This design was run with modified .lib files in place of the original ASAP7 PDK's. Gate delays, capacitances and power were changed (see the excerpt below), so these are not the results of the original ASAP7. The PDK's .lef, .gds and wire RC files are unchanged.

**src/rtl/exe_pkg.sv**
```systemverilog
// Shared types and constants for the execution-unit command issuer.
// Widths here are the defaults of the exe unit this issuer is paired with.
package exe_pkg;

   localparam int EXE_M    = 4;  // operand/result width
   localparam int EXE_N    = 2;  // opcode width
   localparam int STATUS_W = 4;  // exe unit status nibble

   typedef logic [EXE_N-1:0] oper_t;

   localparam oper_t OPER_0 = 2'd0;
   localparam oper_t OPER_1 = 2'd1;
   localparam oper_t OPER_2 = 2'd2;
   localparam oper_t OPER_3 = 2'd3;

   // One queued command, packed as it sits in the command FIFO.
   typedef struct packed {
      oper_t            oper;
      logic [EXE_M-1:0] arg_a;
      logic [EXE_M-1:0] arg_b;
   } cmd_t;

   // One captured exe unit response, packed as it sits in the response FIFO.
   typedef struct packed {
      logic [EXE_M-1:0]    result;
      logic [STATUS_W-1:0] status;
   } rsp_t;

endpackage

```
**src/rtl/sync_fifo.sv**
```systemverilog
// Single-clock FIFO with occupancy count.
// A push while full is accepted only when a pop happens on the same edge;
// a pop while empty is ignored. Storage is cleared on reset so the read
// data port shows zero until the first push.
module sync_fifo #(
   parameter int WIDTH = 8,
   parameter int DEPTH = 4
) (
   input  logic                     clk,
   input  logic                     rst_n,
   input  logic                     push,
   input  logic                     pop,
   input  logic [WIDTH-1:0]         wdata,
   output logic [WIDTH-1:0]         rdata,
   output logic                     full,
   output logic                     empty,
   output logic [$clog2(DEPTH):0]   count
);

   localparam int AW = $clog2(DEPTH);
   localparam int CW = AW + 1;

   logic [WIDTH-1:0] mem [DEPTH];
   logic [AW-1:0]    wr_ptr;
   logic [AW-1:0]    rd_ptr;
   logic             do_push;
   logic             do_pop;

   assign full    = (count == CW'(DEPTH));
   assign empty   = (count == '0);
   assign do_pop  = pop && !empty;
   assign do_push = push && (!full || do_pop);
   assign rdata   = mem[rd_ptr];

   // Storage write; entries are only overwritten at the write pointer.
   always_ff @(posedge clk or negedge rst_n) begin
      if (!rst_n) begin
         for (int i = 0; i < DEPTH; i++) begin
            mem[i] <= '0;
         end
      end else if (do_push) begin
         mem[wr_ptr] <= wdata;
      end
   end

   // Pointers wrap naturally because DEPTH is a power of two.
   always_ff @(posedge clk or negedge rst_n) begin
      if (!rst_n) begin
         wr_ptr <= '0;
         rd_ptr <= '0;
      end else begin
         if (do_push) begin
            wr_ptr <= wr_ptr + 1'b1;
         end
         if (do_pop) begin
            rd_ptr <= rd_ptr + 1'b1;
         end
      end
   end

   // Occupancy: simultaneous push and pop leaves the count unchanged.
   always_ff @(posedge clk or negedge rst_n) begin
      if (!rst_n) begin
         count <= '0;
      end else begin
         case ({do_push, do_pop})
            2'b10:   count <= count + 1'b1;
            2'b01:   count <= count - 1'b1;
            default: count <= count;
         endcase
      end
   end

endmodule

```
**src/rtl/exe_cmd_issuer.sv**
```systemverilog
// Initiator side of the exe unit operand interface.
// Commands are buffered, issued one per cycle into a 1-cycle registered exe
// unit, and the results come back in issue order through a response FIFO.
//
// Handshakes: a transfer happens on a rising edge where valid and ready are
// both high; ready never depends combinationally on the same port's valid.
//
// Issue is credit limited: a command only leaves the command FIFO if the
// response FIFO is guaranteed room for it, counting results already in the
// exe pipeline (v1 = operands on the exe inputs, v2 = exe output valid).
module exe_cmd_issuer
   import exe_pkg::*;
#(
   parameter int m         = EXE_M,
   parameter int n         = EXE_N,
   parameter int CMD_DEPTH = 4,
   parameter int RSP_DEPTH = 4
) (
   input  logic                i_clk,
   input  logic                i_rsn,
   input  logic                i_cmd_valid,
   output logic                o_cmd_ready,
   input  logic [n-1:0]        i_cmd_oper,
   input  logic [m-1:0]        i_cmd_argA,
   input  logic [m-1:0]        i_cmd_argB,
   output logic [n-1:0]        o_oper,
   output logic [m-1:0]        o_argA,
   output logic [m-1:0]        o_argB,
   input  logic [m-1:0]        i_exe_result,
   input  logic [STATUS_W-1:0] i_exe_status,
   output logic                o_rsp_valid,
   input  logic                i_rsp_ready,
   output logic [m-1:0]        o_rsp_result,
   output logic [STATUS_W-1:0] o_rsp_status,
   output logic                o_busy
);

   localparam int CMD_W = n + 2 * m;
   localparam int RSP_W = m + STATUS_W;
   localparam int CCW   = $clog2(CMD_DEPTH) + 1;
   localparam int RCW   = $clog2(RSP_DEPTH) + 1;
   localparam int OW    = RCW + 1;

   // Command side
   logic             ready_en;
   logic             cmd_push;
   logic             cmd_pop;
   logic             cmd_full;
   logic             cmd_empty;
   logic [CCW-1:0]   cmd_count;
   logic [CMD_W-1:0] cmd_wdata;
   logic [CMD_W-1:0] cmd_rdata;
   logic [n-1:0]     head_oper;
   logic [m-1:0]     head_a;
   logic [m-1:0]     head_b;

   // Response side
   logic             rsp_push;
   logic             rsp_pop;
   logic             rsp_full;
   logic             rsp_empty;
   logic [RCW-1:0]   rsp_count;
   logic [RSP_W-1:0] rsp_wdata;
   logic [RSP_W-1:0] rsp_rdata;

   // Exe pipeline tracking and credit
   logic             v1;
   logic             v2;
   logic [OW-1:0]    occ;
   logic             credit_ok;

   // Ready is held low through reset and rises on the first edge after it.
   assign o_cmd_ready = ready_en & ~cmd_full;
   assign cmd_push    = i_cmd_valid & o_cmd_ready;
   assign cmd_wdata   = {i_cmd_oper, i_cmd_argA, i_cmd_argB};
   assign {head_oper, head_a, head_b} = cmd_rdata;

   assign o_rsp_valid = ~rsp_empty;
   assign rsp_pop     = o_rsp_valid & i_rsp_ready;
   assign rsp_push    = v2;
   assign rsp_wdata   = {i_exe_result, i_exe_status};
   assign {o_rsp_result, o_rsp_status} = rsp_rdata;

   assign o_busy = ~cmd_empty | v1 | v2;

   sync_fifo #(
      .WIDTH (CMD_W),
      .DEPTH (CMD_DEPTH)
   ) u_cmd_fifo (
      .clk   (i_clk),
      .rst_n (i_rsn),
      .push  (cmd_push),
      .pop   (cmd_pop),
      .wdata (cmd_wdata),
      .rdata (cmd_rdata),
      .full  (cmd_full),
      .empty (cmd_empty),
      .count (cmd_count)
   );

   sync_fifo #(
      .WIDTH (RSP_W),
      .DEPTH (RSP_DEPTH)
   ) u_rsp_fifo (
      .clk   (i_clk),
      .rst_n (i_rsn),
      .push  (rsp_push),
      .pop   (rsp_pop),
      .wdata (rsp_wdata),
      .rdata (rsp_rdata),
      .full  (rsp_full),
      .empty (rsp_empty),
      .count (rsp_count)
   );

   // Credit check: responses held after this cycle's pop plus results still
   // in the exe pipeline must leave at least one free slot for a new issue.
   // A full FIFO with no pop has no room whatever is in flight.
   always_comb begin
      occ       = '0;
      credit_ok = 1'b0;
      cmd_pop   = 1'b0;
      occ       = OW'(rsp_count) - OW'(rsp_pop) + OW'(v1) + OW'(v2);
      credit_ok = (occ < OW'(RSP_DEPTH)) && !(rsp_full && !rsp_pop);
      cmd_pop   = (cmd_count != '0) && credit_ok;
   end

   // Output ready enable: low in reset, high from the first edge after.
   always_ff @(posedge i_clk or negedge i_rsn) begin
      if (!i_rsn) begin
         ready_en <= 1'b0;
      end else begin
         ready_en <= 1'b1;
      end
   end

   // Operand registers load the FIFO head on issue and hold otherwise.
   always_ff @(posedge i_clk or negedge i_rsn) begin
      if (!i_rsn) begin
         o_oper <= '0;
         o_argA <= '0;
         o_argB <= '0;
      end else if (cmd_pop) begin
         o_oper <= head_oper;
         o_argA <= head_a;
         o_argB <= head_b;
      end
   end

   // Pipeline valids: v1 marks fresh operands, v2 marks a valid exe result.
   always_ff @(posedge i_clk or negedge i_rsn) begin
      if (!i_rsn) begin
         v1 <= 1'b0;
         v2 <= 1'b0;
      end else begin
         v1 <= cmd_pop;
         v2 <= v1;
      end
   end

endmodule

```
**config.mk**
```make
export PLATFORM = asap7
export DESIGN_NAME = exe_cmd_issuer
export DESIGN_NICKNAME = d
export VERILOG_FILES = /design/src/rtl/exe_pkg.sv /design/src/rtl/sync_fifo.sv /design/src/rtl/exe_cmd_issuer.sv
export SDC_FILE = /design/constraint.sdc
export NUM_CORES = 1
export LEC_CHECK = 0
export BUFFER_PORTS_ARGS = -buffer_cell BUFx2_ASAP7_75t_R
export CORE_MARGIN = 0.5
export CORE_UTILIZATION = 55
export CORNER = TC
export CTS_BUF_LIST = BUFx8_ASAP7_75t_R BUFx16f_ASAP7_75t_R
export DETAILED_ROUTE_END_ITERATION = 12
export GPL_ROUTABILITY_DRIVEN = 1
export PLACE_DENSITY_LB_ADDON = 0.3
export SETUP_SLACK_MARGIN = 5.0
export SYNTH_ARGS = -nofsm -noshare
export SYNTH_HDL_FRONTEND = slang
export SYNTH_SLANG_ARGS = --single-unit
export TC_NLDM_LIB_FILES = /design/modified/asap7sc7p5t_AO_RVT_TT_nldm_211120.lib /design/modified/asap7sc7p5t_INVBUF_RVT_TT_nldm_220122.lib /design/modified/asap7sc7p5t_OA_RVT_TT_nldm_211120.lib /design/modified/asap7sc7p5t_SIMPLE_RVT_TT_nldm_211120.lib /design/modified/asap7sc7p5t_SEQ_RVT_TT_nldm_220123.lib
```
**constraint.sdc**
```tcl
# times in ps, capacitances in fF
create_clock -name i_clk -period 372 [get_ports i_clk]
set_input_delay 111.6 -clock i_clk [delete_from_list [all_inputs] [get_ports i_clk]]
set_output_delay 111.6 -clock i_clk [all_outputs]
set_load 0.5 [all_outputs]
```
**asap7_excerpts/config.mk**
```make
# Excerpt of asap7/config.mk
# A value set with ?= is a default, which the design's own settings replace.
export DONT_USE_CELLS          = *x1p*_ASAP7* *xp*_ASAP7*
export DONT_USE_CELLS          += SDF* ICG*
export IO_PLACER_H             ?= M4
export IO_PLACER_V             ?= M5
export PLACE_DENSITY ?= 0.60
export MIN_ROUTING_LAYER       ?= M2
export MIN_CLK_ROUTING_LAYER   ?= M4
export MAX_ROUTING_LAYER       ?= M7
```
**asap7_excerpts/tech.lef**
```lef
# Excerpt of asap7/lef/asap7_tech_1x_201209.lef
LAYER M1
  TYPE ROUTING ;
  DIRECTION VERTICAL ;
  PITCH 0.036 ;
  WIDTH 0.018 ;
END M1
LAYER M2
  TYPE ROUTING ;
  DIRECTION HORIZONTAL ;
  WIDTH 0.018 ;
  PITCH 0.045 0.036 ;
END M2
LAYER M3
  TYPE ROUTING ;
  DIRECTION VERTICAL ;
  PITCH 0.036 ;
  WIDTH 0.018 ;
END M3
LAYER M4
  TYPE ROUTING ;
  DIRECTION HORIZONTAL ;
  PITCH 0.048 ;
  WIDTH 0.024 ;
END M4
LAYER M5
  TYPE ROUTING ;
  DIRECTION VERTICAL ;
  PITCH 0.048 ;
  WIDTH 0.024 ;
END M5
LAYER M6
  TYPE ROUTING ;
  DIRECTION HORIZONTAL ;
  PITCH 0.064 ;
  WIDTH 0.032 ;
END M6
LAYER M7
  TYPE ROUTING ;
  DIRECTION VERTICAL ;
  PITCH 0.064 ;
  WIDTH 0.032 ;
  TYPE ROUTING ;
  DIRECTION VERTICAL ;
END M7
# Excerpt of asap7/lef/asap7sc7p5t_28_R_1x_220121a.lef
SITE asap7sc7p5t
  CLASS CORE ;
  SIZE 0.054 BY 0.270 ;
END asap7sc7p5t
```
**asap7_excerpts/setRC.tcl**
```tcl
# Excerpt of asap7/setRC.tcl
# Resistance in kohm and capacitance in fF, per um of wire. Final timing uses extracted values instead.
set_layer_rc -layer M2 -resistance 4.62311E-02 -capacitance 1.84542E-01
set_layer_rc -layer M3 -resistance 3.63251E-02 -capacitance 1.53955E-01
set_layer_rc -layer M4 -resistance 2.03083E-02 -capacitance 1.89434E-01
set_layer_rc -layer M5 -resistance 1.93005E-02 -capacitance 1.71593E-01
set_layer_rc -layer M6 -resistance 1.18619E-02 -capacitance 1.76146E-01
set_layer_rc -layer M7 -resistance 1.25311E-02 -capacitance 1.47030E-01
set_wire_rc -signal -resistance 3.23151E-02 -capacitance 1.73323E-01
set_wire_rc -clock -resistance 5.13971E-02 -capacitance 1.44549E-01
```
**asap7_excerpts/modified/cells.lib**
```liberty
/* modified .lib (not the original values) */
/* Excerpt of the modified library that the flow read. It holds, for a selection of cell families,
   the type with the most total area after synthesis. Some cells of the worst setup path after
   synthesis are included. Delay tables are given for some arcs of that path, cut to the rows and
   columns near its slews and loads. Where several tables fit an arc's edges, the slowest sets its
   delay; tables that set no delay on this path are left out. Further tables are examples, with
   their first few index points only. Units and nominal conditions, the same in each file, are given
   once. Everything else is left out. */
/* /design/modified/asap7sc7p5t_AO_RVT_TT_nldm_211120.lib (modified) */
library (asap7sc7p5t_AO_RVT_TT_nldm_211120) {
  delay_model : table_lookup;
  capacitive_load_unit (1,ff);
  leakage_power_unit : "1pW";
  time_unit : "1ps";
  voltage_unit : "1V";
  nom_voltage : 0.7;
  lu_table_template (delay_template_7x7_x1) {
    variable_1 : input_net_transition;
    variable_2 : total_output_net_capacitance;
  }
  power_lut_template (power_template_7x7_x1) {
    variable_1 : input_transition_time;
    variable_2 : total_output_net_capacitance;
  }
  cell (AO21x1_ASAP7_75t_R) {
    area : 0.08748;
    leakage_power () {
      value : 277.853;
    }
    pin (Y) {
      direction : output;
      function : "(A1 * A2) + (B)";
      max_capacitance : 46.08;
      internal_power () {
        related_pin : "B";
        when : "(!A1 * !A2)";
        rise_power (power_template_7x7_x1) {
          index_1 ("5, 10");
          index_2 ("0.72, 1.44, 2.88");
          values ( \
            "0.0606432, 0.0630756, 0.065067", \
            "0.0581472, 0.0604422, 0.0625068" \
          );
        }
      }
    }
    pin (A1) {
      direction : input;
      capacitance : 0.650549;
    }
    pin (A2) {
      direction : input;
      capacitance : 0.666923;
    }
    pin (B) {
      direction : input;
      capacitance : 0.667762;
    }
  }
  cell (AOI21x1_ASAP7_75t_R) {
    area : 0.11664;
    pin (Y) {
      direction : output;
      function : "(!A1 * !B) + (!A2 * !B)";
      max_capacitance : 23.04;
      timing () {
        related_pin : "B";
        timing_sense : negative_unate;
        timing_type : combinational;
        when : "(A1 * !A2)";
        cell_rise (delay_template_7x7_x1) {
          index_1 ("10, 20, 40");
          index_2 ("0.36, 0.72, 1.44");
          values ( \
            "10.4077, 11.8716, 14.8472", \
            "13.2079, 15.0294, 18.1023", \
            "17.006, 19.3617, 23.5252" \
          );
        }
      }
    }
    pin (A1) {
      direction : input;
      capacitance : 1.30165;
    }
    pin (A2) {
      direction : input;
      capacitance : 1.12705;
    }
    pin (B) {
      direction : input;
      capacitance : 1.32721;
    }
  }
}
/* /design/modified/asap7sc7p5t_INVBUF_RVT_TT_nldm_220122.lib (modified) */
library (asap7sc7p5t_INVBUF_RVT_TT_nldm_211120) {
  lu_table_template (delay_template_7x7_x1) {
    variable_1 : input_net_transition;
    variable_2 : total_output_net_capacitance;
  }
  cell (BUFx2_ASAP7_75t_R) {
    area : 0.0729;
    leakage_power () {
      value : 215.553;
    }
    pin (Y) {
      direction : output;
      function : "A";
      max_capacitance : 92.16;
    }
    pin (A) {
      direction : input;
      capacitance : 0.507565;
    }
  }
  cell (BUFx6f_ASAP7_75t_R) {
    area : 0.1458;
    pin (Y) {
      direction : output;
      function : "A";
      max_capacitance : 184.32;
      timing () {
        related_pin : "A";
        timing_sense : positive_unate;
        timing_type : combinational;
        cell_fall (delay_template_7x7_x1) {
          index_1 ("5, 10, 20");
          index_2 ("2.88, 5.76, 11.52");
          values ( \
            "15.2216, 17.3801, 20.9895", \
            "16.9784, 19.1388, 22.7555", \
            "20.41, 22.5397, 26.1568" \
          );
        }
      }
    }
    pin (A) {
      direction : input;
      capacitance : 1.14273;
    }
  }
  cell (INVx1_ASAP7_75t_R) {
    area : 0.04374;
    leakage_power () {
      value : 65.9949;
    }
    pin (Y) {
      direction : output;
      function : "!A";
      max_capacitance : 46.08;
    }
    pin (A) {
      direction : input;
      capacitance : 0.762511;
    }
  }
  cell (INVx2_ASAP7_75t_R) {
    area : 0.05832;
    pin (Y) {
      direction : output;
      function : "!A";
      max_capacitance : 92.16;
      timing () {
        related_pin : "A";
        timing_sense : negative_unate;
        timing_type : combinational;
        cell_fall (delay_template_7x7_x1) {
          index_1 ("40, 80");
          index_2 ("1.44, 2.88");
          values ( \
            "10.0798, 13.8198", \
            "13.1515, 18.3249" \
          );
        }
      }
    }
    pin (A) {
      direction : input;
      capacitance : 1.46716;
    }
  }
}
/* /design/modified/asap7sc7p5t_OA_RVT_TT_nldm_211120.lib (modified) */
library (asap7sc7p5t_OA_RVT_TT_nldm_211120) {
  lu_table_template (delay_template_7x7_x1) {
    variable_1 : input_net_transition;
    variable_2 : total_output_net_capacitance;
  }
  cell (OA211x2_ASAP7_75t_R) {
    area : 0.11664;
    leakage_power () {
      value : 259.851;
    }
    pin (Y) {
      direction : output;
      function : "(A1 * B * C) + (A2 * B * C)";
      max_capacitance : 92.16;
      timing () {
        related_pin : "C";
        timing_sense : positive_unate;
        timing_type : combinational;
        when : "(A1 * A2 * B)";
        cell_fall (delay_template_7x7_x1) {
          index_1 ("10, 20");
          index_2 ("1.44, 2.88");
          values ( \
            "51.0152, 56.3988", \
            "55.5773, 60.9551" \
          );
        }
      }
    }
    pin (A1) {
      direction : input;
      capacitance : 0.614996;
    }
    pin (A2) {
      direction : input;
      capacitance : 0.651304;
    }
    pin (B) {
      direction : input;
      capacitance : 0.496203;
    }
    pin (C) {
      direction : input;
      capacitance : 0.509612;
    }
  }
  cell (OA22x2_ASAP7_75t_R) {
    area : 0.1458;
    pin (Y) {
      direction : output;
      function : "(A1 * B1) + (A1 * B2) + (A2 * B1) + (A2 * B2)";
      max_capacitance : 92.16;
      timing () {
        related_pin : "A1";
        timing_sense : positive_unate;
        timing_type : combinational;
        when : "(!A2 * B1 * !B2)";
        cell_fall (delay_template_7x7_x1) {
          index_1 ("10, 20");
          index_2 ("2.88, 5.76");
          values ( \
            "39.235, 47.0746", \
            "42.5421, 50.3853" \
          );
        }
      }
    }
    pin (A1) {
      direction : input;
      capacitance : 0.689516;
    }
    pin (A2) {
      direction : input;
      capacitance : 0.738187;
    }
    pin (B1) {
      direction : input;
      capacitance : 0.630192;
    }
    pin (B2) {
      direction : input;
      capacitance : 0.69887;
    }
  }
}
/* /design/modified/asap7sc7p5t_SIMPLE_RVT_TT_nldm_211120.lib (modified) */
library (asap7sc7p5t_SIMPLE_RVT_TT_nldm_211120) {
  lu_table_template (delay_template_7x7_x1) {
    variable_1 : input_net_transition;
    variable_2 : total_output_net_capacitance;
  }
  power_lut_template (power_template_7x7_x1) {
    variable_1 : input_transition_time;
    variable_2 : total_output_net_capacitance;
  }
  cell (AND2x2_ASAP7_75t_R) {
    area : 0.08748;
    leakage_power () {
      value : 215.692;
    }
    pin (Y) {
      direction : output;
      function : "(A * B)";
      max_capacitance : 92.16;
      timing () {
        related_pin : "A";
        timing_sense : positive_unate;
        timing_type : combinational;
        cell_rise (delay_template_7x7_x1) {
          index_1 ("5, 10, 20");
          index_2 ("1.44, 2.88");
          values ( \
            "15.1086, 17.8946", \
            "16.0504, 18.828", \
            "17.8454, 20.6182" \
          );
        }
      }
    }
    pin (A) {
      direction : input;
      capacitance : 0.420494;
    }
    pin (B) {
      direction : input;
      capacitance : 0.4579;
    }
  }
  cell (NAND2x1_ASAP7_75t_R) {
    area : 0.08748;
    leakage_power () {
      value : 177.909;
    }
    pin (Y) {
      direction : output;
      function : "(!A) + (!B)";
      max_capacitance : 46.08;
    }
    pin (A) {
      direction : input;
      capacitance : 1.27734;
    }
    pin (B) {
      direction : input;
      capacitance : 1.27753;
    }
  }
  cell (NAND3x2_ASAP7_75t_R) {
    area : 0.2916;
    pin (Y) {
      direction : output;
      function : "(!A) + (!B) + (!C)";
      max_capacitance : 92.16;
      timing () {
        related_pin : "A";
        timing_sense : negative_unate;
        timing_type : combinational;
        cell_rise (delay_template_7x7_x1) {
          index_1 ("10, 20, 40, 80");
          index_2 ("1.44, 2.88, 5.76, 11.52");
          values ( \
            "14.2563, 18.1751, 25.5991, 39.9443", \
            "18.3809, 22.4412, 29.8845, 44.3746", \
            "24.3746, 29.7481, 38.5633, 52.942", \
            "33.0228, 40.4317, 52.3098, 70.6679" \
          );
        }
      }
    }
    pin (A) {
      direction : input;
      capacitance : 3.41055;
    }
    pin (B) {
      direction : input;
      capacitance : 3.33384;
    }
    pin (C) {
      direction : input;
      capacitance : 3.07622;
    }
  }
  cell (NOR2x1_ASAP7_75t_R) {
    area : 0.08748;
    leakage_power () {
      value : 129.659;
    }
    pin (Y) {
      direction : output;
      function : "(!A * !B)";
      max_capacitance : 46.08;
      timing () {
        related_pin : "A";
        timing_sense : negative_unate;
        timing_type : combinational;
        cell_rise (delay_template_7x7_x1) {
          index_1 ("5, 10, 20");
          index_2 ("0.72, 1.44");
          values ( \
            "9.49606, 12.3667", \
            "11.0345, 13.9278", \
            "13.4771, 16.6966" \
          );
        }
      }
      internal_power () {
        related_pin : "B";
        rise_power (power_template_7x7_x1) {
          index_1 ("5, 10, 20");
          index_2 ("0.72, 1.44, 2.88");
          values ( \
            "0.191588, 0.195343, 0.198041", \
            "0.185514, 0.191292, 0.192894", \
            "0.181343, 0.184422, 0.187842" \
          );
        }
      }
    }
    pin (A) {
      direction : input;
      capacitance : 1.29175;
    }
    pin (B) {
      direction : input;
      capacitance : 1.31216;
    }
  }
  cell (OR2x2_ASAP7_75t_R) {
    area : 0.08748;
    leakage_power () {
      value : 294.365;
    }
    pin (Y) {
      direction : output;
      function : "(A) + (B)";
      max_capacitance : 92.16;
      timing () {
        related_pin : "A";
        timing_sense : positive_unate;
        timing_type : combinational;
        cell_rise (delay_template_7x7_x1) {
          index_1 ("5, 10");
          index_2 ("1.44, 2.88");
          values ( \
            "22.615, 26.7387", \
            "24.7714, 28.9145" \
          );
        }
      }
    }
    pin (A) {
      direction : input;
      capacitance : 0.471247;
    }
    pin (B) {
      direction : input;
      capacitance : 0.484311;
    }
  }
  cell (TIEHIx1_ASAP7_75t_R) {
    area : 0.04374;
    leakage_power () {
      value : 0.920675;
    }
    pin (H) {
      direction : output;
      function : "1";
    }
  }
  cell (XNOR2x2_ASAP7_75t_R) {
    area : 0.16038;
    leakage_power () {
      value : 373.728;
    }
    pin (Y) {
      direction : output;
      function : "(A * B) + (!A * !B)";
      max_capacitance : 92.16;
      timing () {
        related_pin : "A";
        timing_sense : positive_unate;
        timing_type : combinational;
        when : "B";
        cell_rise (delay_template_7x7_x1) {
          index_1 ("5, 10");
          index_2 ("1.44, 2.88");
          values ( \
            "18.5456, 21.6754", \
            "19.5234, 22.6529" \
          );
        }
      }
    }
    pin (A) {
      direction : input;
      capacitance : 0.84621;
    }
    pin (B) {
      direction : input;
      capacitance : 0.818103;
    }
  }
}
/* /design/modified/asap7sc7p5t_SEQ_RVT_TT_nldm_220123.lib (modified) */
library (asap7sc7p5t_SEQ_RVT_TT_nldm_220123) {
  lu_table_template (delay_template_7x7) {
    variable_1 : input_net_transition;
    variable_2 : total_output_net_capacitance;
  }
  power_lut_template (passive_power_template_7x1) {
    variable_1 : input_transition_time;
  }
  cell (DFFASRHQNx1_ASAP7_75t_R) {
    area : 0.37908;
    leakage_power () {
      value : 308.754;
    }
    pin (QN) {
      direction : output;
      function : "IQN";
      max_capacitance : 46.08;
      timing () {
        related_pin : "CLK";
        timing_sense : non_unate;
        timing_type : rising_edge;
        cell_rise (delay_template_7x7) {
          index_1 ("5, 10, 20");
          index_2 ("0.72, 1.44, 2.88");
          values ( \
            "42.5674, 46.8723, 53.9513", \
            "43.9989, 48.3023, 55.3862", \
            "46.7839, 51.1017, 58.1779" \
          );
        }
      }
    }
    pin (CLK) {
      direction : input;
      capacitance : 0.564737;
      internal_power () {
        when : "(!D * !RESETN * !SETN * !QN)";
        rise_power (passive_power_template_7x1) {
          index_1 ("5, 10");
          values ( \
            "0.170889, 0.169029" \
          );
        }
      }
    }
    pin (D) {
      direction : input;
      capacitance : 0.685248;
    }
    pin (RESETN) {
      direction : input;
      capacitance : 0.902544;
    }
    pin (SETN) {
      direction : input;
      capacitance : 1.31693;
    }
    ff (IQN,IQNN) {
      clear : "!SETN";
      clocked_on : "CLK";
      next_state : "!D";
      preset : "!RESETN";
    }
  }
}
```
(results with the modified .lib)
**Use of the excerpt's cells after synthesis**

Cells by type:

| cell | number | area of all instances (µm²) |
|---|---|---|
| DFFASRHQNx1 | 99 | 37.529 |
| AO21x1 | 71 | 6.211 |
| NOR2x1 | 56 | 4.899 |
| NAND2x1 | 44 | 3.849 |
| OA211x2 | 31 | 3.616 |
| INVx1 | 53 | 2.318 |
| BUFx2 | 28 | 2.041 |
| XNOR2x2 | 11 | 1.764 |
| AOI21x1 | 14 | 1.633 |
| AND2x2 | 15 | 1.312 |
| OR2x2 | 12 | 1.050 |
| BUFx6f | 2 | 0.292 |
| NAND3x2 | 1 | 0.292 |
| OA22x2 | 2 | 0.292 |
| INVx2 | 1 | 0.058 |
| TIEHIx1 | 1 | 0.044 |
| types not in the excerpt (12) | 63 | 6.780 |
| all cells | 504 | 73.979 |

**Worst setup path after synthesis, arc by arc**

OpenSTA, ideal clock, no wires.

- Kind: input to register
- Arrival at the input port: 111.6 ps

Arcs:

| cell | timing arc | edges | input transition (ps) | fanout | load capacitance (fF) | arc delay (ps) |
|---|---|---|---|---|---|---|
| BUFx4f | A -> Y | fall -> fall | 0.0 | 10 | 6.49 | 18.8 |
| OA21x2 | A1 -> Y | fall -> fall | 14.9 | 1 | 0.69 | 32.4 |
| OA22x2 | A1 -> Y | fall -> fall | 12.1 | 3 | 5.10 | 46.0 |
| NAND3x2 | A -> Y | fall -> rise | 31.6 | 6 | 5.35 | 33.8 |
| INVx2 | A -> Y | rise -> fall | 47.9 | 3 | 2.14 | 12.6 |
| BUFx6f | A -> Y | fall -> fall | 14.0 | 10 | 5.40 | 20.2 |
| OA211x2 | C -> Y | fall -> fall | 10.4 | 1 | 1.32 | 50.8 |
| AOI21x1 | B -> Y | fall -> rise | 20.1 | 1 | 0.69 | 14.9 |

- Data arrival time: 341.1 ps
- Data required time: 349.1 ps
- Path slack: 8.0 ps

(results with the modified .lib)
==> reports/metrics.cfg <==
[floorplanning]
die_height_um = 12.60
chipWidth_um = 12.60
floorplan.initialDensity_pct = 56.45
row_count = 42
dieArea_um2 = 158.7
fp.coreArea_um2 = 131.0
io_pins = 43

[cts]
cts_root_buffer = BUFx8
cts_tree = done
clk_pin_slew_ps = 20
cts_buffers = 9
hold_buffers = 0
insertion_delay_ps = 53
htree_levels = 3
clockBufferDepth = 2
cts_sinks = 99

[min_path]
hold_class = reg2reg
holdPathStages = 1
min_from = v1
min_to = rsp_push

[logic_synthesis]
synthTopCellsByArea = DFFASRHQNx1 (51%), AO21x1 (8.4%), NOR2x1 (6.6%), NAND2x1 (5.2%), OA211x2 (4.9%)
yosysMostFrequentCell = DFFASRHQNx1
netlist_area_um2 = 73.98
ys_ff_latch = 99
avgSynthCellArea_um2 = 0.1468
ys_types = 28
dominantRegCellSynth = DFFASRHQNx1
synth_top_area_share_pct = 50.73
synth_top_area_cell = DFFASRHQNx1
yosysWarnings = 1
ys_top_cells_by_count = DFFASRHQNx1 (99), AO21x1 (71), NOR2x1 (56)
ys_async_sr_fraction_pct = 100.0
syn_inst = 504
yosysSeqAreaShare_pct = 50.73

[power_and_ir_drop]
p_switching_uw = 757.2
p_clk_share_pct = 14.3
power_uw = 1555
ir_worst_vdd_v = 0.004969
switching_share_pct = 48.68
seqPwrFrac_pct = 33.9
power.share.combinational_pct = 51.8
leakagePower_uw = 0.08070
power_density_nw_per_um2 = 18170
p_int_uw = 798.1

[sta]
setup_viol = 0
period_share_pct = 96.84
slew_headroom_pct = 48.89
fin_crit_ps = 360.2
tightestPinTransition_ps = 163.6
fin_skew_ps = 3.797
tns_ps = 0
final_max_slew_viol_count = 0
max_clock_freq_ghz = 2.776
rsz0062_at_grt = true
hold_viol_final = 0
whs_ps = 51.05

[global_route]
grt_max_degree = 47
grt_util_all_layers_pct = 10.04
grt_pass1_wl_um = 2089
overflow = 0
grt_pass1_vias = 4561

[setup_path]
cp_data_arrival_time_ps = 249
path_max_fanout = 6
reg2reg_from = u_rsp_fifo.count[2]
rr_worst_depth = 6
timing.rr.end = o_argA[2]
critical_path_class = reg2out
cp-end-kind = output port
r2r_slack_ps = 50
cp-start-kind = flip-flop
required_ps = 260

[layout]
register_area_um2 = 37.53
fin_util_pct = 65.33
areaGrowthSynthToFinish_pct = 15.73
multiInputGateArea_um2 = 30.97
drive_gt1_share_pct = 27.75
nets = 662
postLayoutCellArea_um2 = 85.61
n_antenna_cell = 0
fill_cells = 686

[detailed_routing]
drcViolationCount = 0
firstDrtPassIters = 3
vias = 4680
wirelength_um = 1205
wl_per_cell_um = 1.653
drt-initial-drc-count = 116
via_per_inst = 6.420
drtAntennaViolNets = 0

[placement]
hpwl_um = 845.3
port_buffers = 42
place_area_um2 = 82.58
gp_congestion = 0.5411

[flow_run]
maxCapViolCount = 0

[run_status]
status = completed

-- through the flow --
step / cells / worst slack [ps]
2_1_floorplan: 603 / 8.024
3_3_place_gp: 710 / 19.82
3_5_place_dp: 710 / 15.92
4_1_cts: 729 / 10.71
5_1_grt: 729 / 4.718
6_report: 729 / 11.77
-- power by group through the flow --
| stage | Clock (uW) | Combinational [uW] | Sequential [uW] |
|---|---|---|---|
| 3_3_place_gp | 0 | 769 | 533 |
| 4_1_cts | 226 | 804 | 527 |
| 3_5_place_dp | 0 | 784 | 536 |
| 5_1_grt | 235 | 855 | 539 |
| 2_1_floorplan | 0 | 721 | 489 |
| 6_report | 223 | 806 | 527 |
-- critical path: stages, from the launching register on --
cell and delay, ps:
DFFASRHQNx1 49, BUFx6f 22, BUFx12f 20, NAND2x1 10, OA211x2 49, AO21x1 24
BUFx2 18
-- layer usage --
layer / GRT usage, % / part of all wire [%] / vias up / wire length (um)
M7: 0 / 0 / - / 0
M6: 0 / 0 / 0 / 0
M5: 3.301 / 2.5 / 0 / 30
M4: 2.112 / 7.6 / 31 / 92
M3: 20.76 / 52 / 225 / 623
M2: 23.13 / 38 / 2611 / 458
M1: - / - / 1813 / -
-- state kept, by name (all words and copies together), names as in the netlist --
signal	count
u_cmd_fifo.mem	40
u_rsp_fifo.mem	32
o_argA	4
o_argB	4
u_cmd_fifo.count	3
u_rsp_fifo.count	3
o_oper	2
u_cmd_fifo.rd_ptr	2
u_cmd_fifo.wr_ptr	2
u_rsp_fifo.rd_ptr	2
u_rsp_fifo.wr_ptr	2
ready_en	1
rsp_push	1
v1	1
-- final cells by class --
class,instances,area share (%)
flip-flops and latches,99,43.84
tie cells,100,5.109
well taps,84,2.861
clock buffers,13,2.657
repair buffers,63,6.301
clock inverters,3,0.2725
inverters,54,2.793
multi-input cells,313,36.17
-- layout by cell type, fill, tap and decap left out --
cell,count
TIEHIx1,100
DFFASRHQNx1,99
AO21x1,71
NOR2x1,56
INVx1,52
NAND2x1,44
BUFx2,42
OA211x2,31
OA21x2,24
AND2x2,15
AOI21x1,14
BUFx3,14
BUFx8,13
OR2x2,12
OAI21x1,11
XNOR2x2,11
AND3x1,7
BUFx6f,5
OR3x1,4
INVx2,3
AND4x1,3
AO22x1,2
OA22x2,2
OR4x1,2
INVx4,2
NAND3x2,1
AO211x2,1
AND5x1,1
AO31x2,1
BUFx12f,1
BUFx4f,1
-- worst max-delay path by stage --
| stage | startpoint | endpoint | slack [ps] |
|---|---|---|---|
| 6_report | u_rsp_fifo.rd_ptr[0] | o_rsp_result[3] | 12 |
| 5_1_grt | u_rsp_fifo.rd_ptr[0] | o_rsp_result[3] | 5 |
| 4_1_cts | u_rsp_fifo.rd_ptr[0] | o_rsp_result[3] | 11 |
| 3_5_place_dp | i_rsp_ready | o_argA[0] | 16 |
| 3_3_place_gp | i_rsp_ready | o_argA[2] | 20 |
| 2_1_floorplan | i_rsp_ready | o_argA[0] | 8 |
-- cells by family (layout without fill, tap and decap cells) --
logic type,Yosys count,count (layout),share of synthesized area (%)
AO/OA/AOI/OAI,157,157,21.92
AND/OR/NAND/NOR,145,145,17.56
flip-flops,99,99,50.73
buffers and inverters,91,133,7.351
XOR/XNOR,11,11,2.385
other,1,100,0.05912
-- timing repair --
action,CTS,global route
setup buffers,2,0
setup endpoints to repair,8,5
resized for setup,2,2
gates cloned,1,0
No activity file was read; power rests on OpenSTA's default activity.
